`src/rtl/sipo_deframer.sv`:
```
// LSB-first serial-to-parallel deframer: start-marked words are shifted into sr,
// then handed to a one-entry valid/ready output register with overrun/frame_err pulses.
module sipo_deframer #(
  parameter int WIDTH = 4
) (
  input  logic             clk,
  input  logic             rstn,
  input  logic             sin,
  input  logic             sin_valid,
  input  logic             sin_start,
  output logic [WIDTH-1:0] dout,
  output logic             dout_valid,
  input  logic             dout_ready,
  output logic             busy,
  output logic             overrun,
  output logic             frame_err
);

  localparam int CW = $clog2(WIDTH);
  localparam logic [CW-1:0] CNT_LAST = CW'(WIDTH - 1);

  typedef enum logic [0:0] {
    IDLE  = 1'b0,
    SHIFT = 1'b1
  } state_e;

  state_e           state_q, state_d;
  logic [WIDTH-1:0] sr_q, sr_d;
  logic [CW-1:0]    cnt_q, cnt_d;
  logic [WIDTH-1:0] dout_q, dout_d;
  logic             dout_valid_q, dout_valid_d;
  logic             overrun_q, overrun_d;
  logic             frame_err_q, frame_err_d;
  logic [WIDTH-1:0] shift_s;
  logic             done_s;

  // Next-state: framing FSM, bit counter and output-register accept/drain.
  always_comb begin
    state_d      = state_q;
    sr_d         = sr_q;
    cnt_d        = cnt_q;
    dout_d       = dout_q;
    dout_valid_d = dout_valid_q;
    overrun_d    = 1'b0;
    frame_err_d  = 1'b0;
    done_s       = 1'b0;
    shift_s      = WIDTH'({sin, sr_q} >> 1);

    if (dout_valid_q && dout_ready) begin
      dout_valid_d = 1'b0;
    end else begin
      dout_valid_d = dout_valid_q;
    end

    case (state_q)
      IDLE: begin
        if (sin_valid && sin_start) begin
          sr_d    = shift_s;
          cnt_d   = CW'(1);
          state_d = SHIFT;
        end else begin
          state_d = IDLE;
        end
      end
      SHIFT: begin
        if (sin_valid) begin
          sr_d = shift_s;
          if (sin_start) begin
            // Stale bits are shifted out by the time the restarted word completes.
            frame_err_d = 1'b1;
            cnt_d       = CW'(1);
          end else if (cnt_q == CNT_LAST) begin
            done_s  = 1'b1;
            cnt_d   = '0;
            state_d = IDLE;
          end else begin
            cnt_d = cnt_q + CW'(1);
          end
        end else begin
          state_d = SHIFT;
        end
      end
      default: begin
        state_d = IDLE;
        cnt_d   = '0;
      end
    endcase

    if (done_s) begin
      if (!dout_valid_q || dout_ready) begin
        dout_d       = shift_s;
        dout_valid_d = 1'b1;
      end else begin
        overrun_d = 1'b1;
      end
    end else begin
      overrun_d = 1'b0;
    end
  end

  // State and output registers with synchronous active-low reset.
  always_ff @(posedge clk) begin
    if (!rstn) begin
      state_q      <= IDLE;
      sr_q         <= '0;
      cnt_q        <= '0;
      dout_q       <= '0;
      dout_valid_q <= 1'b0;
      overrun_q    <= 1'b0;
      frame_err_q  <= 1'b0;
    end else begin
      state_q      <= state_d;
      sr_q         <= sr_d;
      cnt_q        <= cnt_d;
      dout_q       <= dout_d;
      dout_valid_q <= dout_valid_d;
      overrun_q    <= overrun_d;
      frame_err_q  <= frame_err_d;
    end
  end

  assign dout       = dout_q;
  assign dout_valid = dout_valid_q;
  assign busy       = (state_q == SHIFT);
  assign overrun    = overrun_q;
  assign frame_err  = frame_err_q;

endmodule

```
`config.mk`:
```
export PLATFORM = asap7
export DESIGN_NAME = sipo_deframer
export DESIGN_NICKNAME = d
export VERILOG_FILES = /design/src/rtl/sipo_deframer.sv
export SDC_FILE = /design/constraint.sdc
export NUM_CORES = 1
export LEC_CHECK = 0
export ABC_AREA = 1
export BUFFER_PORTS_ARGS = -buffer_cell BUFx2_ASAP7_75t_R
export CELL_PAD_IN_SITES_DETAIL_PLACEMENT = 1
export CELL_PAD_IN_SITES_GLOBAL_PLACEMENT = 1
export CORE_UTILIZATION = 42
export CORNER = BC
export CTS_CLUSTER_DIAMETER = 50
export DETAILED_ROUTE_END_ITERATION = 8
export GPL_TIMING_DRIVEN = 1
export PLACE_DENSITY_LB_ADDON = 0.15
export REMOVE_ABC_BUFFERS = 1
export SYNTH_ARGS = -nofsm -noshare
export SYNTH_HDL_FRONTEND = slang
export SYNTH_SLANG_ARGS = --single-unit
```
`constraint.sdc`:
```
# times in ps, capacitances in fF
create_clock -name clk -period 140 [get_ports clk]
set_input_delay 14 -clock clk [delete_from_list [all_inputs] [get_ports clk]]
set_output_delay 14 -clock clk [all_outputs]
set_load 10 [all_outputs]
```
==> impl_results.md, run 1 <==
* DRC marker count from the first detailed-route iteration at 1
* Root Driver: BUFx2
* Sequential element share of the synthesized area at 40.00%
* Final-report setup violation count at 0
* Slew headroom at 86.19%
* VDD IR max at 7061 µV
* Clock-pin slew on the worst setup and hold paths at 18 ps
* Required time worst endpoint at 126 ps
* Port buffer count at 13
* Total power at about 280 µW
* CP Capture Type: primary output
* CTS Sinks at 13
* Commonest non-fill, non-tap cell in the layout: BUFx2
* Fin cells at 121
* Total GRT Usage at 4.806%
* Adder-Cell Fraction of Synth Area at 0%
* Max Slew Vio Count at 0
* First-pass GRT wire length at 266 µm
* Clock skew after layout at 1.768 ps
* Routability cong. at 0.4623
* Initial core utilization at between 40 and 50%
* Clock Latency Late Sink at 31 ps
* Post-route setup slack at 3.654 ps
* Die footprint at 45.56 µm²
* Setup TNS Final at 0 ps
* Num ports at 14
* Xor/xnor share of the synthesized area at approximately 1.7%
* Distinct cells, synth at 21
* Cells after Synth at 68
* CTS tree: done
* Chip Width at between 6 and 7 µm
* Hold Fails Final Rpt at 0
* Final period util at 97.39%
* Leakage power at 6.613 nW
* RSZ-0062 raised after global routing: no
* Vias post-DR at about 580
* DR pass1 iterations at 2
* Critical-path maximum fanout at 4
* Yosys reg bits at 13
* Simple-gate portion of the synthesized area at 22.92%
* Placed Instances at 116
* Antenna Cells at 0
* # nets final at 94
* Synthesized area per cell at 0.1394 µm²
* # fillers at 151
* Crit path kind: reg2out
* Compound-gate portion of the synthesized area at 23.69%
* Max cap viols at 0
* Fmax at 7334 MHz
* Antenna-violating nets left at 0
* Routed vias/inst at ~4.8
* Yosys warning count at 1
* Site row count at 17
* Most frequent cells in the layout: 18 x BUFx2, 13 x INVx1, 12 x DFFHQNx1
* Max Buffers Root-to-Sink at 2
* Status: complete, no violations
* Vias in the first global route at 622
* H-Tree Depth at 1
* Routed Wire Length at 152 µm
* Largest net degree at the start of global routing at 8
* Final Critical Period at 136.3 ps
* PwrDens at between 20,000 and 25,000 nW/µm²
* Worst-Margin Slew at ~44 ps
* Class of the worst hold path: in2reg
* Routed wire length per instance at around 1.3 µm
* Total gr overflow at 0
* Mapped Area at 9.477 µm²
* Core ar. at 21.56 µm²
* Data arrival, critical path at 122 ps
* Placed cell area at 11.46 µm²
* Cell area after layout at between 10 and 15 µm²
* Largest family of logic cells by synthesized area: compound AO/OA/AOI/OAI gates
* Crit path launch type: flop
* Die Y at 6.750 µm
* CTS buffer count at 3
* HPWL after DPL at 133.5 µm
* Share of post-route cells with drive strength above 1 at 44.83%
* Pre-CTS setup slack at roughly 3.5 ps
* Residual DRC count at 0
* Area Overhead vs Synth at 24.92%
## critical path: stages (launching register included)
cell and delay [ps]:
DFFHQNx2 53, INVx5 10, BUFx2 27
## registers in the layout, indices dropped and copies added (netlist names)
name        flops
dout_valid      1
dout            4
cnt_q           2
frame_err       1
busy            1
overrun         1
sr_q            3
## kinds of logic after synthesis
| logic type | after synthesis |
|---|---|
| xor gates and xnor gates | 1 |
| and+or+nand+nor | 16 |
| buffers and inverters | 19 |
| AOI/OAI and AO/OA | 19 |
| DFF | 13 |
## stage by stage
stage               hold slack [ps]  utilization [%]
floorplan                     12.75                -
global placement              33.75            53.14
detailed placement            33.82            53.14
CTS                           1.015            54.83
global route                  1.525            54.90
finish                        1.541            54.90
## layer usage
metal | up-vias | global-route usage, % | share of wire, % | wire length, µm
M7 | - | 0 | 0 | 0
M4 | 9 | 1.829 | 6.6 | 10
M2 | 293 | 9.686 | 38 | 57
M3 | 22 | 10.04 | 51 | 78
M6 | 0 | 0 | 0 | 0
M1 | 252 | - | - | -
M5 | 0 | 1.872 | 3.9 | 6
## path summary, 6_finish.rpt
| path | cells after the start | to | start | slack (ps) |
|---|---|---|---|---|
| max | 2 | busy | busy | 4 |
| min | 3 | sr_q[3] | rstn | 2 |
| max reg2reg | 6 | dout[0] | busy | 7 |
| min reg2reg | 1 | sr_q[3] | sr_q[3] | 37 |
## power by group
group          internal, mW  switching [mW]  total, mW
clock network        0.0380          0.0463     0.0843
registers             0.146         0.00456      0.151
logic                0.0160          0.0245     0.0406
## cells in the mapped netlist, drive strengths merged
cell type | number | area [µm²]
AO21 | 1 | 0.08748
OAI21 | 6 | 0.6998
AOI211 | 2 | 0.3499
AOI21 | 6 | 0.6998
AND4 | 1 | 0.1166
XOR2 | 1 | 0.1604
OA21 | 4 | 0.4082
NAND3 | 4 | 0.6415
BUF | 2 | 0.2187
NAND2 | 2 | 0.2916
NOR3 | 1 | 0.2916
AND2 | 1 | 0.08748
DFFHQN | 13 | 3.791
AND3 | 3 | 0.2770
NOR2 | 4 | 0.4666
INV | 17 | 0.8894
## repair_timing
action	4_1_cts	5_1_grt
endpoints found under the hold margin	1	0
setup buffers	0	0
resized for setup	0	1
hold buffers	1	0
endpoints found under the setup margin	0	5
## area by class of cell
class / count / area, µm² / share of cell area, %
multi-input cells: 36 / 4.578 / 38.67
repair buffers: 17 / 1.283 / 10.84
flip-flops and latches: 13 / 3.805 / 32.14
clock buffers: 4 / 0.2916 / 2.463
well taps: 34 / 0.9914 / 8.374
inverters: 17 / 0.8894 / 7.512
(Power assumes the default switching activity.)
==> run 2, diff against run 1 <==
--- a/config.mk
+++ b/config.mk
@@ -9,7 +9,7 @@
 export BUFFER_PORTS_ARGS = -buffer_cell BUFx2_ASAP7_75t_R
 export CELL_PAD_IN_SITES_DETAIL_PLACEMENT = 1
 export CELL_PAD_IN_SITES_GLOBAL_PLACEMENT = 1
-export CORE_UTILIZATION = 42
+export CORE_UTILIZATION = 38
 export CORNER = BC
 export CTS_CLUSTER_DIAMETER = 50
 export DETAILED_ROUTE_END_ITERATION = 8
==> constraint.sdc (replaced) <==
# times in ps, capacitances in fF
create_clock -name clk -period 110 [get_ports clk]
set_input_delay 11 -clock clk [delete_from_list [all_inputs] [get_ports clk]]
set_output_delay 11 -clock clk [all_outputs]
set_load 10 [all_outputs]
==> run 2 against run 1 <==
Compared with the run above:
- the run now ends with setup timing unresolved
- global-route usage increased by 0.078 points
- clock-buffer cell count unchanged
- hold slack improved by 4.7 ps
- combinational power increased by 66%
- first-iteration DRC count increased to 16 times the previous value
- critical path type is now reg2reg
- largest cell class unchanged
==> impl_results.md, run 2 (synthesized netlist as in run 1, its figures left out) <==
* Status: finished with violations
* Failing checks: setup timing
* Root Driver: BUFx2
* HPWL after DPL at 130.1 µm
* Largest net degree at the start of global routing at 8
* Placed Instances at 123
* Total gr overflow at 0
* Utilization after layout at 58.49%
* Die footprint at 48.90 µm²
* CTS Sinks at 13
* Antenna Cells at 0
* Chip Width at around 7.0 µm
* Net Switching at 101.8 µW
* Num ports at 14
* Routed wire length per instance at ~1.2 µm
* DRT M2 WL at 65 µm
* # nets final at 107
* Fin cells at roughly 140
* M4 usage at approximately 1.9%
* Final Critical Period at 130.5 ps
* Logic gate share of total power at 18.3%
* Site row count at 18
* Initial core utilization at 39.68%
* Pint at about 270 µW
* First-pass GRT wire length at 296 µm
* Port buffer count at 13
* Vias post-DR at between 600 and 700
* Clock share of power at 29.9%
* Hold Fails Final Rpt at 0
* Crit path kind: reg2reg
* Routability cong. at 0.4612
* DR pass1 iterations at 2
* Required time worst endpoint at 131 ps
* Max cap viols at 0
* Die Y at 6.993 µm
* Number of flip-flops in the largest register at 4
* CTS buffer count at 3
* Routed wl M4 at roughly 7 µm
* Leakage power at between 9 and 10 nW
* Total GRT Usage at 4.884%
* Worst reg2reg path depth at 5
* Share of post-route cells with drive strength above 1 at 58.00%
* Grt M3 use at 10.02%
* Final period util at 118.7%
* DRC marker count from the first detailed-route iteration at 16
* Core ar. at 23.88 µm²
* Slew headroom at 88.02%
* Cell area after layout at 13.97 µm²
* Placed cell area at 12.07 µm²
* Total power at 368.2 µW
* CTS tree: done
* Vias in the first global route at 692
* Residual DRC count at 0
* Gr busiest metal: M3
* Routed Wire Length at 165 µm
* Fmax at 7660 MHz
* Post-route setup slack at -20.55 ps
* Commonest non-fill, non-tap cell in the layout: BUFx3
* Class of the worst hold path: in2reg
* H-Tree Depth at 1
* Worst-Margin Slew at 38.32 ps
* M2 usage at 9.022%
* Critical-path maximum fanout at 5
* VDD IR max at 9512 µV
* Antenna-violating nets left at 0
* Most frequent cells in the layout: 13 x BUFx3, 12 x DFFHQNx1, 11 x BUFx2
* Routed vias/inst at 4.750
* Hold path depth at 4
* Area Overhead vs Synth at 47.38%
* Switch share at 27.63%
* Clock skew after layout at 1.352 ps
* Register share of total power at 51.9%
* PwrDens at 26,360 nW/µm²
* Clock Latency Late Sink at 31 ps
* Final-report setup violation count at 12
* Data arrival, critical path at approximately 150 ps
* Clock-pin slew on the worst setup and hold paths at 19 ps
* M3 wire len at 81 µm
* RSZ-0062 raised after global routing: yes
* Max Buffers Root-to-Sink at 2
* CP Capture Type: flop
* Max Slew Vio Count at 0
* Crit path launch type: flop
-- run 2: cell types whose count changed in the layout (fill, tap and decap cells not counted) --
cell and delta:
BUFx3 +10, BUFx6f +9, BUFx2 -7, INVx1 -4, INVx2 +4, AO21x1 -1
AO21x2 +1, BUFx12f +1, NOR2x1 -1, NOR2x2 +1
-- run 2: per-layer routing --
metal | share of wire, % | vias to the layer above
M2 | 39 | 335
M4 | 4.2 | 13
M3 | 49 | 20
M1 | - | 278
M7 | 0 | -
M5 | 6.1 | 0
M6 | 0 | 0
-- run 2: layout make-up --
| cell class | count | area [µm²] |
|---|---|---|
| Fill cell | 169 | 9.914 |
| Multi-Input combinational cell | 36 | 4.651 |
| Sequential cell | 13 | 3.805 |
| Timing Repair Buffer | 30 | 3.222 |
| Tap cell | 36 | 1.050 |
| Inverter | 17 | 0.9477 |
| Clock buffer | 4 | 0.2916 |
-- run 2: final timing paths --
check	start	to	slack [ps]
worst min-delay path	sin	sr_q[3]	6
worst max register to register	busy	sr_q[2]	-21
worst min register to register	sr_q[3]	sr_q[3]	36
worst max-delay path	busy	sr_q[2]	-21
-- run 2: worst max-delay path, cell delays in order, from the launching register on --
cell and delay [ps]:
DFFHQNx2 49, BUFx3 17, AO21x2 20, BUFx6f 16
NOR2x2 7, AOI211x1 10
-- run 2: repair_timing --
| action | in CTS | in global routing |
|---|---|---|
| hold endpoints to repair | 6 | 0 |
| pin swaps | 11 | 5 |
| gates resized for setup | 30 | 2 |
| setup endpoints to repair | 18 | 18 |
| hold buffers | 2 | 0 |
| setup buffers | 5 | 2 |
-- run 2: power groups by stage --
stage / combinational [mW] / sequential [mW] / clock (mW)
final: 0.0672 / 0.191 / 0.110
after global routing: 0.0698 / 0.191 / 0.118
after CTS: 0.0679 / 0.191 / 0.113
after detailed placement: 0.0574 / 0.198 / 0
after global placement: 0.0573 / 0.197 / 0
after floorplan: 0.0336 / 0.198 / 0
-- run 2: through the flow --
step	TNS [ps]	hold WS, ps	setup slack [ps]
final	-196.3	6.192	-20.55
after global placement	-170.4	30.61	-19.64
after global routing	-253.3	6.336	-24.02
after CTS	-196.9	6.203	-20.64
after floorplan	-250.1	9.751	-31.64
after detailed placement	-187.0	30.84	-21.84
==> run 3, diff against run 2 <==
--- a/config.mk
+++ b/config.mk
@@ -7,6 +7,7 @@
 export LEC_CHECK = 0
 export ABC_AREA = 1
 export BUFFER_PORTS_ARGS = -buffer_cell BUFx2_ASAP7_75t_R
+export CAP_MARGIN = 20
 export CELL_PAD_IN_SITES_DETAIL_PLACEMENT = 1
 export CELL_PAD_IN_SITES_GLOBAL_PLACEMENT = 1
 export CORE_UTILIZATION = 38
==> constraint.sdc (replaced) <==
# times in ps, capacitances in fF
create_clock -name clk -period 110 [get_ports clk]
set_input_delay 0 -clock clk [delete_from_list [all_inputs] [get_ports clk]]
set_output_delay 0 -clock clk [all_outputs]
set_load 10 [all_outputs]
==> run 3 against run 2 <==
Compared with the run above:
- the run still ends with setup timing unresolved
- worst setup slack improved by 2.4 ps
- register-to-register slack improved by 2 ps
- core utilization down 3.1 points
- global-route usage decreased by 0.24 points
- flip-flop and latch count stayed put
- design area down 5.3%
- non-clock buffer count is the same
- critical path depth is 1 higher
- combinational power about the same
- critical endpoint is now dout[3]
==> impl_results.md, run 3 (synthesized netlist as in run 1, its figures left out) <==
* Status: finished with violations
* Failing checks: setup timing
* M4 usage at 1.769%
* DR pass1 iterations at 2
* Data arrival, critical path at approximately 150 ps
* Slew headroom at 88.12%
* Hold Fails Final Rpt at 0
* Gr busiest metal: M3
* Routed Wire Length at between 150 and 200 µm
* Root Driver: BUFx2
* Antenna Cells at 0
* Initial core utilization at between 30% and 40%
* Area Overhead vs Synth at 39.54%
* Die footprint at roughly 50 µm²
* M2 usage at 9.304%
* Largest net degree at the start of global routing at 8
* Cell area after layout at 13.22 µm²
* Final period util at 116.5%
* Total GRT Usage at 4.646%
* Placed Instances at about 120
* Number of flip-flops in the largest register at 4
* Routed wire length per instance at roughly 1.2 µm
* DRC marker count from the first detailed-route iteration at 4
* Pre-CTS setup slack at -22.23 ps
* Utilization after layout at 55.37%
* First-pass GRT wire length at 290 µm
* Vias post-DR at ~650
* Routability cong. at 0.4614
* Die Y at 6.993 µm
* Max cap viols at 0
* Clock skew after layout at 1.189 ps
* Chip Width at 6.993 µm
* Critical-path maximum fanout at 4
* Site row count at 18
* Crit path launch type: flop
* PwrDens at 27,710 nW/µm²
* Post-route setup slack at -18.13 ps
* Net Switching at about 100 µW
* Residual DRC count at 0
* Routed vias/inst at 4.743
* Clock share of power at 29.4%
* Port buffer count at 13
* VDD IR max at 10,910 µV
* CTS Sinks at 13
* Placed cell area at around 12 µm²
* Leakage power at 7.976 nW
* H-Tree Depth at 1
* Vias in the first global route at 676
* Commonest non-fill, non-tap cell in the layout: BUFx2
* # fillers at 179
* Fin Hold WS at 0.4008 ps
* Fin cells at roughly 140
* Clock Latency Late Sink at 30 ps
* Logic gate share of total power at 18.4%
* Pint at 266.3 µW
* Max Slew Vio Count at 0
* HPWL after DPL at roughly 130 µm
* Antenna-violating nets left at 0
* Total power at 366.5 µW
* Required time worst endpoint at 131 ps
* Final-report setup violation count at 11
* CP Capture Type: flop
* Register share of total power at 52.2%
* Worst-Margin Slew at 38.02 ps
* RSZ-0062 raised after global routing: yes
* Setup TNS Final at -141.6 ps
* Crit path kind: reg2reg
* # nets final at 107
* Switch share at 27.34%
* Num ports at 14
* Clock-pin slew on the worst setup and hold paths at roughly 17 ps
* Total gr overflow at 0
* Core ar. at 23.88 µm²
* Most frequent cells in the layout: 20 x BUFx2, 13 x INVx1, 12 x DFFHQNx1
* Final Critical Period at 128.1 ps
* Share of post-route cells with drive strength above 1 at between 50% and 60%
* CTS tree: done
* Class of the worst hold path: in2reg
* CTS buffer count at 3
* Grt M3 use at a little under a tenth
* Fmax at 7805 MHz
* Max Buffers Root-to-Sink at 2
-- run 3: cell count changes in the layout (fill, tap and decap cells not counted), moves of 2 or more --
cell	delta
BUFx3	-2
BUFx6f	-7
INVx1	+4
BUFx2	+9
INVx2	-4
-- run 3: what timing repair did --
item                                   4_1_cts  5_1_grt
endpoints found under the hold margin        9        0
setup buffers                                0        1
pin swaps                                    9        6
setup endpoints to repair                   12       18
gates resized for setup                      7        4
hold buffers                                 8        0
-- run 3: routing by layer --
layer  vias to the layer above  routed length, µm  part of all wire (%)
M1                         278                  -                     -
M2                         335                 69                    42
M3                          19                 80                    49
M4                          13                  8                   4.9
M5                           0                  5                   3.0
M6                           0                  0                     0
M7                           -                  0                     0
-- run 3: cell type report --
type | instances | area [µm²] | share of cell area [%]
Sequential cell | 13 | 3.805 | 28.78
Timing Repair Buffer | 30 | 2.537 | 19.18
Multi-Input combinational cell | 36 | 4.651 | 35.17
Inverter | 17 | 0.8894 | 6.725
Clock buffer | 4 | 0.2916 | 2.205
Tap cell | 36 | 1.050 | 7.938
-- run 3: power by group through the flow --
stage          clock (mW)  combinational (mW)  sequential, mW
2_1_floorplan           0              0.0336           0.198
3_5_place_dp            0              0.0574           0.198
5_1_grt             0.114              0.0701           0.192
3_3_place_gp            0              0.0573           0.197
6_report            0.108              0.0673           0.191
4_1_cts             0.111              0.0671           0.191
-- run 3: path summary, 6_finish.rpt --
path                  start      end  slack, ps  depth (start not counted)
setup / recovery       busy  dout[3]        -18                          6
hold reg to reg     sr_q[3]  sr_q[3]         37                          1
hold / removal    sin_start  overrun        0.4                          4
setup reg to reg       busy  dout[3]        -18                          6
-- run 3: critical path, stage by stage, from the launching register on --
cell and delay [ps]:
DFFHQNx2 51, INVx5 7, NAND2x2 15, NOR2x2 11, NAND2x2 14, OAI21x1 10
AOI21x1 8
